--- config.mk ---
export PLATFORM = asap7
export DESIGN_NAME = clk320_gen_ctrl
export DESIGN_NICKNAME = d
export VERILOG_FILES = /design/src/rtl/clk320_ctrl_pkg.sv /design/src/rtl/clk320_phase_cnt.sv /design/src/rtl/clk320_gen_ctrl.sv
export SDC_FILE = /design/constraint.sdc
export NUM_CORES = 1
export LEC_CHECK = 0
export BUFFER_PORTS_ARGS = -buffer_cell BUFx4_ASAP7_75t_R
export CELL_PAD_IN_SITES_DETAIL_PLACEMENT = 2
export CELL_PAD_IN_SITES_GLOBAL_PLACEMENT = 2
export CORE_MARGIN = 0.75
export CORE_UTILIZATION = 34
export CORNER = WC
export CTS_CLUSTER_DIAMETER = 5
export DETAILED_ROUTE_END_ITERATION = 6
export GPL_TIMING_DRIVEN = 1
export PLACE_DENSITY_LB_ADDON = 0.2
export SYNTH_ARGS = -nofsm -noshare
export SYNTH_HDL_FRONTEND = slang
export SYNTH_SLANG_ARGS = --single-unit
--- constraint.sdc ---
# times in ps, capacitances in fF
create_clock -name clk40 -period 440 [get_ports clk40]
set_input_delay 22 -clock clk40 [delete_from_list [all_inputs] [get_ports clk40]]
set_output_delay 22 -clock clk40 [all_outputs]
set_load 3 [all_outputs]
--- src/rtl/clk320_ctrl_pkg.sv ---
// rtl/clk320_ctrl_pkg.sv - shared types and constants for the clk320 generator controller
package clk320_ctrl_pkg;

  localparam int BW = 11;

  typedef enum logic [2:0] {
    IDLE    = 3'd0,
    RST_GEN = 3'd1,
    WARMUP  = 3'd2,
    RUN     = 3'd3,
    SWEEP   = 3'd4
  } state_t;

  localparam int LVL_BOUND [4] = '{0, 50, 100, 200};

  typedef struct packed {
    logic [1:0]  level;
    logic        sweep;
    logic [15:0] dwell;
  } cfg_t;

  function automatic logic [BW-1:0] lvl_high(input logic [1:0] lvl);
    return BW'(LVL_BOUND[lvl]);
  endfunction

endpackage

--- src/rtl/clk320_phase_cnt.sv ---
// rtl/clk320_phase_cnt.sv - loadable 16-bit down-counter with zero flag
module clk320_phase_cnt (
  input  logic        clk,
  input  logic        rst,
  input  logic        load,
  input  logic [15:0] load_val,
  output logic [15:0] count,
  output logic        zero
);

  assign zero = (count == 16'd0);

  // Parks at zero between phases so an idle counter never wraps.
  always_ff @(posedge clk or posedge rst) begin
    if (rst)        count <= 16'd0;
    else if (load)  count <= load_val;
    else if (!zero) count <= count - 16'd1;
  end

endmodule

--- src/rtl/clk320_gen_ctrl.sv ---
// rtl/clk320_gen_ctrl.sv - reset/warm-up sequencer and jitter-level scheduler for the 320 MHz generator
module clk320_gen_ctrl
  import clk320_ctrl_pkg::*;
#(
  parameter int RST_CYCLES    = 8,
  parameter int WARMUP_CYCLES = 64
) (
  input  logic          clk40,
  input  logic          reset,
  input  logic          cfg_valid,
  output logic          cfg_ready,
  input  logic [1:0]    cfg_level,
  input  logic          cfg_sweep,
  input  logic [15:0]   cfg_dwell,
  input  logic          stop,
  output logic          gen_reset_n,
  output logic          gen_enable,
  output logic [BW-1:0] high,
  output logic [BW-1:0] low,
  output logic [1:0]    level_o,
  output logic [2:0]    state_o,
  output logic          sweep_done
);

  state_t      state;
  cfg_t        cfg_q;
  logic        accept;
  logic        cnt_load;
  logic [15:0] cnt_val;
  logic [15:0] cnt;
  logic        cnt_zero;

  assign cfg_ready = ((state == IDLE) || (state == RUN)) && !stop;
  assign accept    = cfg_valid && cfg_ready;
  assign state_o   = state;

  clk320_phase_cnt u_phase_cnt (
    .clk      (clk40),
    .rst      (reset),
    .load     (cnt_load),
    .load_val (cnt_val),
    .count    (cnt),
    .zero     (cnt_zero)
  );

  // Counter loads coincide with the edge that enters the next phase.
  always_comb begin
    cnt_load = 1'b0;
    cnt_val  = 16'd0;
    if (!stop) begin
      case (state)
        IDLE:    if (accept) begin cnt_load = 1'b1; cnt_val = 16'(RST_CYCLES - 1); end
        RST_GEN: if (cnt_zero) begin cnt_load = 1'b1; cnt_val = 16'(WARMUP_CYCLES - 1); end
        WARMUP:  if (cnt_zero && cfg_q.sweep) begin cnt_load = 1'b1; cnt_val = cfg_q.dwell; end
        RUN:     if (accept && cfg_sweep) begin cnt_load = 1'b1; cnt_val = cfg_dwell; end
        SWEEP:   if (cnt_zero && level_o != 2'd3) begin cnt_load = 1'b1; cnt_val = cfg_q.dwell; end
        default: ;
      endcase
    end
  end

  always_ff @(posedge clk40 or posedge reset) begin
    if (reset) begin
      state       <= IDLE;
      cfg_q       <= '0;
      gen_reset_n <= 1'b0;
      gen_enable  <= 1'b0;
      high        <= '0;
      low         <= '0;
      level_o     <= 2'd0;
      sweep_done  <= 1'b0;
    end else begin
      sweep_done <= 1'b0;
      if (stop) begin
        state       <= IDLE;
        gen_reset_n <= 1'b0;
        gen_enable  <= 1'b0;
        high        <= '0;
        low         <= '0;
        level_o     <= 2'd0;
      end else begin
        case (state)
          IDLE: if (accept) begin
            cfg_q <= '{level: cfg_level, sweep: cfg_sweep, dwell: cfg_dwell};
            state <= RST_GEN;
          end
          RST_GEN: if (cnt_zero) begin
            state       <= WARMUP;
            gen_reset_n <= 1'b1;
            gen_enable  <= 1'b1;
          end
          WARMUP: if (cnt_zero) begin
            if (cfg_q.sweep) begin
              state   <= SWEEP;
              level_o <= 2'd0;
              high    <= lvl_high(2'd0);
              low     <= -lvl_high(2'd0);
            end else begin
              state   <= RUN;
              level_o <= cfg_q.level;
              high    <= lvl_high(cfg_q.level);
              low     <= -lvl_high(cfg_q.level);
            end
          end
          RUN: if (accept) begin
            cfg_q <= '{level: cfg_level, sweep: cfg_sweep, dwell: cfg_dwell};
            if (cfg_sweep) begin
              state   <= SWEEP;
              level_o <= 2'd0;
              high    <= lvl_high(2'd0);
              low     <= -lvl_high(2'd0);
            end else begin
              level_o <= cfg_level;
              high    <= lvl_high(cfg_level);
              low     <= -lvl_high(cfg_level);
            end
          end
          SWEEP: if (cnt_zero) begin
            if (level_o == 2'd3) begin
              state       <= RUN;
              cfg_q.level <= 2'd0;
              level_o     <= 2'd0;
              high        <= lvl_high(2'd0);
              low         <= -lvl_high(2'd0);
              sweep_done  <= 1'b1;
            end else begin
              level_o <= level_o + 2'd1;
              high    <= lvl_high(level_o + 2'd1);
              low     <= -lvl_high(level_o + 2'd1);
            end
          end
          default: state <= IDLE;
        endcase
      end
    end
  end

endmodule

==> key figures, run 1 <==
Place
  – Dpl hpwl: slightly below 900 µm
  – Port bufs: 48
  – Global placer's final weighted congestion: 0.554
  – Dpl ws: -43.6 ps
  – Area after DPL: 56.8 µm²

Synth
  – Register area share after synthesis: between 30% and 40%
  – Syn Inst Count: 324
  – Synth warn: 1
  – Synth unique cells: 44
  – Post-Syn Area: roughly 45 µm²
  – Async SR Flop Fraction: 100%
  – Main synth FF type: DFFASRHQNx1
  – Mean Syn Cell Area: 0.138 µm²
  – Post-synthesis register bit count: 47

Setup path
  – Most used cell, CP: OA211x2
  – Critical Path End Type: register
  – Data arrival, critical path: 529 ps
  – Largest stage delay, worst path: roughly 120 ps
  – FF-to-FF path depth: 7
  – CP required: roughly 500 ps
  – Crit-path slowest cell: DFFASRHQNx1
  – Crit path launch type: register
  – R2r endpoint: u_phase_cnt.count[6]
  – Critical path fanouts, max: 10
  – R2R setup slack: -32 ps
  – Crit-path cells: BUFx3 -> OA211x2 -> OA211x2 -> OR3x1 -> NAND2x1 -> BUFx6f -> OA21x2
  – CP Class: reg -> reg
  – Reg2Reg Launch Point: state_o[1]

Timing
  – Setup Viol. Count Final: 24
  – Fin Clk Skew: 6.34 ps
  – Hold slack: roughly 3.6 ps
  – Final max-slew violation count: 0
  – Unrepaired setup endpoints after global routing: true
  – Worst-margin pin slew: around 170 ps
  – Final min period: ~470 ps
  – Worst Slack Setup Final: -32.1 ps
  – Relative slew slack: roughly 45%
  – Final period utilization: 107%
  – Sum Neg Setup Slack: -547 ps
  – Fin. Hold Viols: 0
  – Max Freq: roughly 2.1 GHz

Drt
  – Drt pass-1 iters: 4
  – Vias/cell: 6.30
  – Antenna Nets Post-Route: 0
  – DRT iter0 DRCs: 42
  – Average routed wire per standard cell: ~2 µm
  – Vias: ~3,600
  – Post-detailed-route DRC marker count: 0
  – Total Wirelength: ~1100 µm

Floorplanning
  – Die area: approximately 170 µm²
  – Row Count: 42
  – IO Pins: between 50 and 60
  – Die Height: 13.0 µm
  – Initial Utilization: roughly a third
  – Die extent in x: approximately 13 µm
  – CORE AREA: 130 µm²

GRT
  – Number of global-route vias before repair: between 3,000 and 4,000
  – Total gr overflow: 0
  – First-pass GRT wire length: around 1800 µm
  – Pin count of the biggest net entering global routing: 26
  – Overall Global Routing Usage: 8.55%

Power and ir drop
  – VDD IR max: roughly 0.0024 V
  – Pleak: around 0.76 µW
  – PwrDens: 8620 mW/mm²

Cells and area
  – # diodes: 0
  – Commonest non-fill, non-tap cell in the layout: BUFx2
  – Final #Nets: 510
  – Final Cell Area: 59.8 µm²
  – FILL cells: 889
  – Area added between synthesis and finish: 33.8%
  – Commonest cells after routing, fill and taps aside: 70 x BUFx2, 53 x BUFx4, 47 x DFFASRHQNx1, 47 x TIEHIx1, 34 x INVx1
  – Multi-input gate area in the final layout: ~22 µm²
  – Register area: around 18 µm²
  – Share of post-route cells with drive strength above 1: roughly half
  – Utilization after layout: 46.1%

CTS
  – Worst-Skew Late Latency: around 85 ps
  – CTS sink cnt: between 40 and 50
  – CTS Buf Count: 5
  – Root Buffer Master: BUFx4
  – Clock Pin Slew Worst Setup and Hold Paths: ~40 ps
  – H-tree Lvls: 2
  – Clock tree from TritonCTS: done
  – Clock Tree Buf Depth: 2

Min path
  – Worst min path class: in -> reg
  – Hold Crit Depth: 3
  – Hold EP: cfg_q[1]
  – Hold_sp: cfg_dwell[1]

Flow run
  – Max cap viols: 0

Status
  – Outcome: finished with violations
  – Failing checks: setup timing
## synth_stat cells (all sizes together) (2+ instances only)
cell type	n	area (µm²)
AO32	2	0.233
OA21	29	2.96
OR4	5	0.510
OAI21	4	0.467
AOI211	2	0.350
NOR2	4	0.350
AOI21	9	1.05
AO21	19	1.68
BUF	35	3.12
OAI22	6	0.875
NAND2	15	1.31
AO22	12	1.57
AND2	14	1.22
AO221	4	0.627
INV	39	1.81
OR3	6	0.525
OA211	6	0.700
AND4	10	1.12
OA31	2	0.437
OR2	19	1.66
XOR2	3	0.481
XNOR2	8	1.30
AND3	15	1.31
DFFASRHQN	47	17.8
## sequential cells by signal (all words and copies together) (netlist names)
| register | count |
|---|---|
| low | 2 |
| gen_enable | 1 |
| high | 4 |
| sweep_done | 1 |
| state_o | 3 |
| level_o | 1 |
| u_phase_cnt.count | 16 |
| cfg_q | 19 |
## how the worst max path moves through the flow
| stage | cells past startpoint | start | end | slack (ps) |
|---|---|---|---|---|
| 2_1_floorplan | 8 | u_phase_cnt.count[1] | u_phase_cnt.count[10] | -49 |
| 3_3_place_gp | 9 | state_o[0] | u_phase_cnt.count[8] | -34 |
| 3_5_place_dp | 9 | state_o[0] | u_phase_cnt.count[12] | -44 |
| 4_1_cts | 7 | state_o[1] | u_phase_cnt.count[13] | -31 |
| 5_1_grt | 7 | state_o[1] | u_phase_cnt.count[13] | -43 |
| 6_report | 7 | state_o[1] | u_phase_cnt.count[6] | -32 |
## repair_timing
action                                  4_1_cts  5_1_grt
hold endpoints to repair                     41        1
gates resized for setup                      17        4
setup buffers                                 5        3
gates cloned                                  0        0
pin swaps                                    13       10
endpoints found under the setup margin       26       33
hold buffers                                 17        1
## per-stage QoR
stage / total power [µW] / std cells
after detailed placement: 450 / 541
after global routing: 537 / 572
after global placement: 444 / 541
after floorplan: 376 / 374
final: 515 / 572
after CTS: 519 / 571
## layer usage
| metal | global-route usage, % | wire [µm] | part of all wire [%] | vias up |
|---|---|---|---|---|
| M1 | - | - | - | 1370 |
| M2 | 18.0 | 422 | 38 | 2065 |
| M3 | 18.8 | 601 | 54 | 123 |
| M4 | 1.93 | 51 | 4.6 | 47 |
| M5 | 2.78 | 40 | 3.6 | 0 |
| M6 | 0 | 0 | 0 | 0 |
| M7 | 0 | 0 | 0 | - |
## where the power goes
group,internal [µW],switching (µW),total (µW)
logic,165,125,291
clock network,27.0,32.4,59.4
registers,146,19.3,165
## final cells by class
class                   instances  area share, %
clock buffers                   8           1.44
well taps                      84           4.10
tie cells                      52           3.80
flip-flops and latches         47           29.8
multi-input cells             201           36.7
repair buffers                141           21.1
inverters                      39           3.05
## logic make-up (layout without fill, tap and decap cells)
kind of cell	after synthesis	after routing	synth area share [%]
buf+inv	74	188	11.0
flops	47	47	39.9
simple gates	91	91	18.8
compound gates	99	99	26.1
other cells	2	52	0.196
xor+xnor	11	11	3.98
## critical path: cells and delay by family, from the launching register on
family,cells,cell delay [ps]
AO/OA/AOI/OAI,3,151
flip-flops,1,123
buffers and inverters,2,88
AND/OR/NAND/NOR,2,80
No activity file was read; power rests on OpenSTA's default activity.
==> run 2, diff against run 1 <==
- CAP_MARGIN: default -> 10
- PLACE_DENSITY: default -> 0.88
- PLACE_DENSITY_LB_ADDON: 0.2 -> default
==> run 2 against run 1 <==
  * The run still ends with setup timing unresolved
  * Die area unchanged
  * Count of clock-buffer cells in the layout decreased by 3
  * Clock skew is 0.31 ps lower
  * Worst setup slack better by 1.0 ps
  * Fmax rose by 0.21%
  * Clock power is 9.9% lower
  * Final cell count rose by 2.3%
  * Sequential share of layout area decreased by 0.61 points
  * Hold slack lost 2.4 ps
  * Highest routed layer unchanged
==> key figures, run 2 (synthesized netlist as in run 1, its figures left out) <==
Timing
  – Unrepaired setup endpoints after global routing: true (unchanged)
  – Fin Clk Skew: 6.03 ps (was 6.34 ps)
  – Final min period: 471 ps (was 472 ps)
  – Sum Neg Setup Slack: -502 ps (was -547 ps)
  – Fin. Hold Viols: 0 (unchanged)
  – Final max-slew violation count: 0 (unchanged)
  – Worst-margin pin slew: 197 ps (was 175 ps)
  – Max Freq: 2.12 GHz (about the same)
  – Relative slew slack: 38.3% (was 45.3%)
  – Final period utilization: 107% (about the same)
  – Worst Slack Setup Final: -31.0 ps (was -32.1 ps)
  – Setup Viol. Count Final: 22 (was 24)

GRT
  – Number of global-route vias before repair: 3,822 (was 3,748)
  – Total gr overflow: 0 (unchanged)
  – First-pass GRT wire length: 1890 µm (was 1790 µm)
  – Pin count of the biggest net entering global routing: 28 (was 26)
  – Overall Global Routing Usage: 9.07% (was 8.55%)

Floorplanning
  – Die extent in x: 13.0 µm (unchanged)
  – Row Count: 42 (unchanged)
  – Die area: 168 µm² (unchanged)
  – Die Height: 13.0 µm (unchanged)
  – IO Pins: 54 (unchanged)
  – Initial Utilization: 34.4% (unchanged)
  – CORE AREA: 130 µm² (unchanged)

Cells and area
  – Top Registers: cfg_q x19, u_phase_cnt.count x16, high x4 (unchanged)
  – Area added between synthesis and finish: 36.6% (was 33.8%)
  – # diodes: 0 (unchanged)
  – Final #Nets: 523 (was 510)
  – Largest register FFs: 19 (unchanged)
  – Final Cell Area: 61.0 µm² (was 59.8 µm²)
  – Commonest non-fill, non-tap cell in the layout: BUFx2 (unchanged)
  – FILL cells: 856 (was 889)
  – Largest Register: cfg_q (unchanged)
  – Share of post-route cells with drive strength above 1: 53.1% (was 51.6%)
  – Commonest cells after routing, fill and taps aside: 78 x BUFx2, 53 x BUFx4, 47 x DFFASRHQNx1, 47 x TIEHIx1, 34 x INVx1 (was 70 x BUFx2, 53 x BUFx4, 47 x DFFASRHQNx1, 47 x TIEHIx1, 34 x INVx1)

Setup path
  – Critical path fanouts, max: 7 (was 10)
  – Most used cell, CP: OA211x2 (unchanged)
  – CP Class: reg -> reg (unchanged)
  – Critical Path End Type: register (unchanged)
  – CP required: 501 ps (was 497 ps)
  – Crit-path cells: BUFx6f -> INVx5 -> OA211x2 -> OA211x2 -> OR3x1 -> NAND2x1 -> BUFx3 -> AO21x1 (was BUFx3 -> OA211x2 -> OA211x2 -> OR3x1 -> NAND2x1 -> BUFx6f -> OA21x2)
  – Reg2Reg Launch Point: state_o[2] (was state_o[1])
  – CP startpoint: state_o[2] (was state_o[1])
  – Data arrival, critical path: 532 ps (was 529 ps)
  – Crit-path slowest cell: DFFASRHQNx1 (unchanged)
  – Largest stage delay, worst path: 114 ps (was 123 ps)
  – FF-to-FF path depth: 8 (was 7)
  – Crit path launch type: register (unchanged)

Place
  – Dpl ws: -44.0 ps (was -43.6 ps)
  – Global placer's final weighted congestion: 0.518 (was 0.554)
  – Port bufs: 48 (unchanged)
  – Dpl hpwl: 856 µm (was 868 µm)
  – Area after DPL: 56.0 µm² (was 56.8 µm²)

CTS
  – CTS Buf Count: 5 (unchanged)
  – Clock Tree Buf Depth: 2 (unchanged)
  – Clock Pin Slew Worst Setup and Hold Paths: 43 ps (was 40 ps)
  – Root Buffer Master: BUFx4 (unchanged)
  – Clock tree from TritonCTS: done (unchanged)
  – H-tree Lvls: 2 (unchanged)
  – Worst-Skew Late Latency: 87 ps (was 85 ps)
  – CTS sink cnt: 47 (unchanged)

Status
  – Failing checks: setup timing (unchanged)
  – Outcome: finished with violations (unchanged)

Min path
  – Worst min path class: in -> reg (unchanged)
  – Hold_sp: cfg_dwell[13] (was cfg_dwell[1])
  – Hold Crit Depth: 4 (was 3)

Drt
  – Total Wirelength: 1260 µm (was 1120 µm)
  – Vias: 3,781 (was 3,605)
  – Drt pass-1 iters: 3 (was 4)
  – Vias/cell: 6.46 (was 6.30)
  – Average routed wire per standard cell: 2.16 µm (was 1.95 µm)
  – Post-detailed-route DRC marker count: 0 (unchanged)
  – Antenna Nets Post-Route: 0 (unchanged)
  – DRT iter0 DRCs: 57 (was 42)

Power and ir drop
  – Register share of total power: 31.5% (was 32.0%)
  – VDD IR max: 0.00247 V (was 0.00242 V)
  – Final Power: 524 µW (was 515 µW)
  – PwrDens: 8590 mW/mm² (was 8620 mW/mm²)
  – Sw power: 189 µW (was 177 µW)
  – Power Internal: 335 µW (was 338 µW)
  – Pleak: 0.777 µW (was 0.759 µW)
  – Switching Share: 36.0% (was 34.3%)
  – Clock power share: 10.2% (was 11.5%)
  – Comb pwr share: 58.3% (was 56.4%)

Flow run
  – Max cap viols: 0 (unchanged)
[run 2: cell types whose count changed in the layout (fill, tap and decap cells not counted), moves of 2 or more]
cell / previous run / this run
BUFx2: 70 / 78
BUFx3: 13 / 18
BUFx4f: 3 / 0
INVx3: 0 / 2
[run 2: metal layers]
| layer | wire length (µm) | vias to the layer above | share of wire, % | GRT usage, % |
|---|---|---|---|---|
| M5 | 36 | 0 | 2.8 | 2.22 |
| M1 | - | 1400 | - | - |
| M4 | 66 | 48 | 5.2 | 2.09 |
| M7 | 0 | - | 0 | 0 |
| M6 | 0 | 0 | 0 | 0 |
| M2 | 452 | 2149 | 36 | 17.8 |
| M3 | 709 | 184 | 56 | 21.5 |
[run 2: metrics by stage]
stage,std cells,hold WS (ps),utilization (%)
after floorplan,374,29.5,-
after global placement,533,56.8,43.2
after detailed placement,533,56.9,43.2
after CTS,570,0.137,45.9
after global routing,585,0.781,47.0
final,585,1.16,47.0
[run 2: area by class of cell]
type | instances | area, µm² | area share, %
clock inverters | 3 | 0.233 | 0.382
repair buffers | 153 | 13.6 | 22.2
clock buffers | 5 | 0.510 | 0.836
well taps | 84 | 2.45 | 4.01
tie cells | 52 | 2.27 | 3.73
multi-input cells | 202 | 22.4 | 36.6
flip-flops and latches | 47 | 17.8 | 29.2
inverters | 39 | 1.82 | 2.99
[run 2: path summary, 6_finish.rpt]
check,end,slack (ps)
hold / removal,u_phase_cnt.count[13],1
setup / recovery,u_phase_cnt.count[2],-31
hold reg to reg,low[3],84
max in group asynchronous,cfg_q[5],282
setup reg to reg,u_phase_cnt.count[2],-31
min in group asynchronous,u_phase_cnt.count[10],13
[run 2: repair_timing]
action	CTS	global route
setup buffers	11	9
hold buffers	18	5
endpoints found under the hold margin	45	5
gates cloned	1	1
pin swaps	3	26
resized for setup	15	8
setup endpoints to repair	30	27
[run 2: worst max-delay path, delay by kind of cell (launching register included)]
family | cells | cell delay, ps
buffers and inverters | 3 | 93
AND/OR/NAND/NOR | 2 | 85
AO/OA/AOI/OAI | 3 | 150
flip-flops | 1 | 114
[run 2: power by group through the flow]
stage	registers, µW	logic (µW)	clock network (µW)
2_1_floorplan	175	202	0
6_report	165	306	53.5
4_1_cts	165	291	54.0
5_1_grt	167	318	57.2
3_5_place_dp	169	274	0
3_3_place_gp	168	265	0
==> run 3, diff against run 2 <==
- CORE_MARGIN: 0.75 -> 1.2
- GPL_TIMING_DRIVEN: 1 -> 0
==> run 3 against run 2 <==
  * The run still ends with setup timing unresolved
  * Global-route usage decreased by 1.5 points
  * Non-clock buffer count decreased by 3
  * Clock skew increased by 0.65 ps
  * Die area increased by 14%
  * Register-to-register slack got worse by 22 ps
  * Critical endpoint is now u_phase_cnt.count[14]
  * Total power increased by 0.43%
  * Utilization increased by 2.1 points
  * Via count decreased by 1.5%
  * Hold slack got worse by 0.054 ps
==> key figures, run 3 (synthesized netlist as in run 1, its figures left out) <==
Cells and area
  – # diodes: 0 (unchanged)
  – Largest register FFs: 19 (unchanged)
  – Final #Nets: 519 (was 523)
  – Commonest non-fill, non-tap cell in the layout: BUFx2 (unchanged)
  – Largest Register: cfg_q (unchanged)
  – Area added between synthesis and finish: 38.6% (was 36.6%)
  – Commonest cells after routing, fill and taps aside: 79 x BUFx2, 52 x BUFx4, 47 x DFFASRHQNx1, 47 x TIEHIx1, 34 x INVx1 (was 78 x BUFx2, 53 x BUFx4, 47 x DFFASRHQNx1, 47 x TIEHIx1, 34 x INVx1)
  – Top Registers: cfg_q x19, u_phase_cnt.count x16, high x4 (unchanged)
  – FILL cells: 857 (was 856)
  – Share of post-route cells with drive strength above 1: 53.5% (was 53.1%)
  – Utilization after layout: 49.1% (was 47.0%)
  – Finished Layout Cells: 579 (was 585)

Floorplanning
  – Die extent in x: 13.9 µm (was 13.0 µm)
  – Initial Utilization: 35.4% (was 34.4%)
  – Die area: 192 µm² (was 168 µm²)
  – Die Height: 13.9 µm (was 13.0 µm)
  – IO Pins: 54 (unchanged)
  – CORE AREA: 126 µm² (was 130 µm²)
  – Row Count: 41 (was 42)

Status
  – Failing checks: setup timing (unchanged)
  – Outcome: finished with violations (unchanged)

Power and ir drop
  – VDD IR max: 0.00235 V (was 0.00247 V)
  – Switching Share: 35.6% (was 36.0%)
  – Register share of total power: 31.5% (about the same)
  – Pleak: 0.823 µW (was 0.777 µW)
  – Comb pwr share: 57.2% (was 58.3%)
  – Clock power share: 11.3% (was 10.2%)
  – PwrDens: 8510 mW/mm² (was 8590 mW/mm²)
  – Sw power: 188 µW (was 189 µW)
  – Power Internal: 338 µW (was 335 µW)

CTS
  – CTS sink cnt: 47 (unchanged)
  – CTS Buf Count: 5 (unchanged)
  – Worst-Skew Late Latency: 86 ps (was 87 ps)
  – Clock Tree Buf Depth: 2 (unchanged)
  – Clock tree from TritonCTS: done (unchanged)
  – Root Buffer Master: BUFx4 (unchanged)
  – Clock Pin Slew Worst Setup and Hold Paths: 44 ps (was 43 ps)
  – H-tree Lvls: 2 (unchanged)

Drt
  – Routed wire length on M3: 706 µm (was 709 µm)
  – Vias: 3,725 (was 3,781)
  – Average routed wire per standard cell: 2.15 µm (was 2.16 µm)
  – Post-detailed-route DRC marker count: 0 (unchanged)
  – Wl on M2: 438 µm (was 452 µm)
  – Antenna Nets Post-Route: 0 (unchanged)
  – M4 routed WL: 69 µm (was 66 µm)
  – Drt pass-1 iters: 3 (unchanged)
  – DRT iter0 DRCs: 85 (was 57)
  – Total Wirelength: 1250 µm (was 1260 µm)
  – Vias/cell: 6.43 (was 6.46)

GRT
  – Total gr overflow: 0 (unchanged)
  – Number of global-route vias before repair: 3,727 (was 3,822)
  – GRT Max-Usage Layer: M3 (unchanged)
  – Pin count of the biggest net entering global routing: 19 (was 28)
  – First-pass GRT wire length: 1890 µm (about the same)
  – M2 Usage GRT: 15.2% (was 17.8%)
  – Overall Global Routing Usage: 7.62% (was 9.07%)
  – M4 GRT Util: 1.88% (was 2.09%)
  – M3 Use GR: 18.1% (was 21.5%)

Place
  – Dpl hpwl: 821 µm (was 856 µm)
  – Dpl ws: -93.5 ps (was -44.0 ps)
  – Global placer's final weighted congestion: 0.539 (was 0.518)
  – Dpl cells: 505 (was 533)
  – Port bufs: 47 (was 48)

Setup path
  – CP required: 500 ps (was 501 ps)
  – Critical path fanouts, max: 5 (was 7)
  – Critical Path End Type: register (unchanged)
  – Crit-path slowest cell: DFFASRHQNx1 (unchanged)
  – Crit-path cells: BUFx2 -> AND5x1 -> AND3x1 -> AND4x2 -> AND4x1 -> OR3x1 -> OA21x2 (was BUFx6f -> INVx5 -> OA211x2 -> OA211x2 -> OR3x1 -> NAND2x1 -> BUFx3 -> AO21x1)
  – Largest stage delay, worst path: 105 ps (was 114 ps)
  – CP bufs+invs: 1 (was 3)
  – Crit path launch type: register (unchanged)
  – CP Class: reg -> reg (unchanged)
  – Data arrival, critical path: 553 ps (was 532 ps)
  – CP delay by family, top: simple AND/OR/NAND/NOR gates (was compound AO/OA/AOI/OAI gates)

Min path
  – Worst min path class: in -> reg (unchanged)

Timing
  – Final max-slew violation count: 0 (unchanged)
  – Worst-margin pin slew: 114 ps (was 197 ps)
  – Final period utilization: 112% (was 107%)
  – Fin Clk Skew: 6.68 ps (was 6.03 ps)
  – Setup Viol. Count Final: 28 (was 22)
  – Final min period: 493 ps (was 471 ps)
  – Fin. Hold Viols: 0 (unchanged)
  – Relative slew slack: 64.5% (was 38.3%)
  – Unrepaired setup endpoints after global routing: true (unchanged)
  – Worst Slack Setup Final: -53.3 ps (was -31.0 ps)
  – Max Freq: 2.03 GHz (was 2.12 GHz)

Flow run
  – Max cap viols: 0 (unchanged)
## run 3: cell count changes in the layout (fill, tap and decap cells not counted), moves of 5 or more
| cell | before | now |
|---|---|---|
| BUFx3 | 18 | 7 |
| AND2x2 | 14 | 9 |
| AND2x4 | 0 | 5 |
| BUFx6f | 7 | 12 |
## run 3: stage by stage
step                      cell area, µm²  hold slack, ps  TNS [ps]  total power [µW]
after floorplan                     47.0            29.5      -597               376
after global placement              54.2            49.1     -1409               406
after detailed placement            54.7            51.9     -1641               413
after CTS                           60.2           0.237      -705               511
after global routing                61.9           0.175     -1075               546
final                               61.9            1.10      -801               527
## run 3: final timing paths
check	startpoint	to	slack, ps	cells after the start
max	u_phase_cnt.count[1]	u_phase_cnt.count[14]	-53	7
min	cfg_dwell[13]	u_phase_cnt.count[13]	1	4
min in group asynchronous	reset	cfg_q[10]	15	4
max in group asynchronous	reset	cfg_q[5]	268	6
max reg2reg	u_phase_cnt.count[1]	u_phase_cnt.count[14]	-53	7
min reg2reg	high[2]	high[2]	82	1
## run 3: cell type report
cell class / count / area, µm² / share of cell area (%)
clock buffers: 7 / 0.758 / 1.22
inverters: 39 / 1.82 / 2.94
multi-input cells: 201 / 22.8 / 36.8
tie cells: 52 / 2.27 / 3.67
flip-flops and latches: 47 / 17.8 / 28.8
clock inverters: 1 / 0.102 / 0.165
plain buffers: 30 / 2.95 / 4.76
well taps: 82 / 2.39 / 3.86
repair buffers: 120 / 11.0 / 17.8
## run 3: worst min-delay path, cell delays in order
cell	delay [ps]
BUFx2	23
BUFx4	39
AOI22x1	17
OAI21x1	14
## run 3: repair_timing
action                                 4_1_cts  5_1_grt
gates cloned                                 2        0
gates resized for setup                     22       19
hold buffers                                13        7
setup endpoints to repair                   39       41
pin swaps                                   20       16
endpoints found under the hold margin       26        8
setup buffers                               42        9
## run 3: layer usage
metal  up-vias  part of all wire [%]
M4          38                   5.5
M3         169                    57
M6           0                     0
M7           -                     0
M5           0                   2.5
M2        2131                    35
M1        1387                     -
## run 3: power groups by stage
| stage | clock (µW) | sequential, µW | combinational [µW] |
|---|---|---|---|
| after floorplan | 0 | 175 | 202 |
| after global placement | 0 | 179 | 227 |
| after detailed placement | 0 | 180 | 233 |
| after CTS | 59.6 | 164 | 287 |
| after global routing | 63.1 | 168 | 315 |
| final | 59.3 | 166 | 301 |
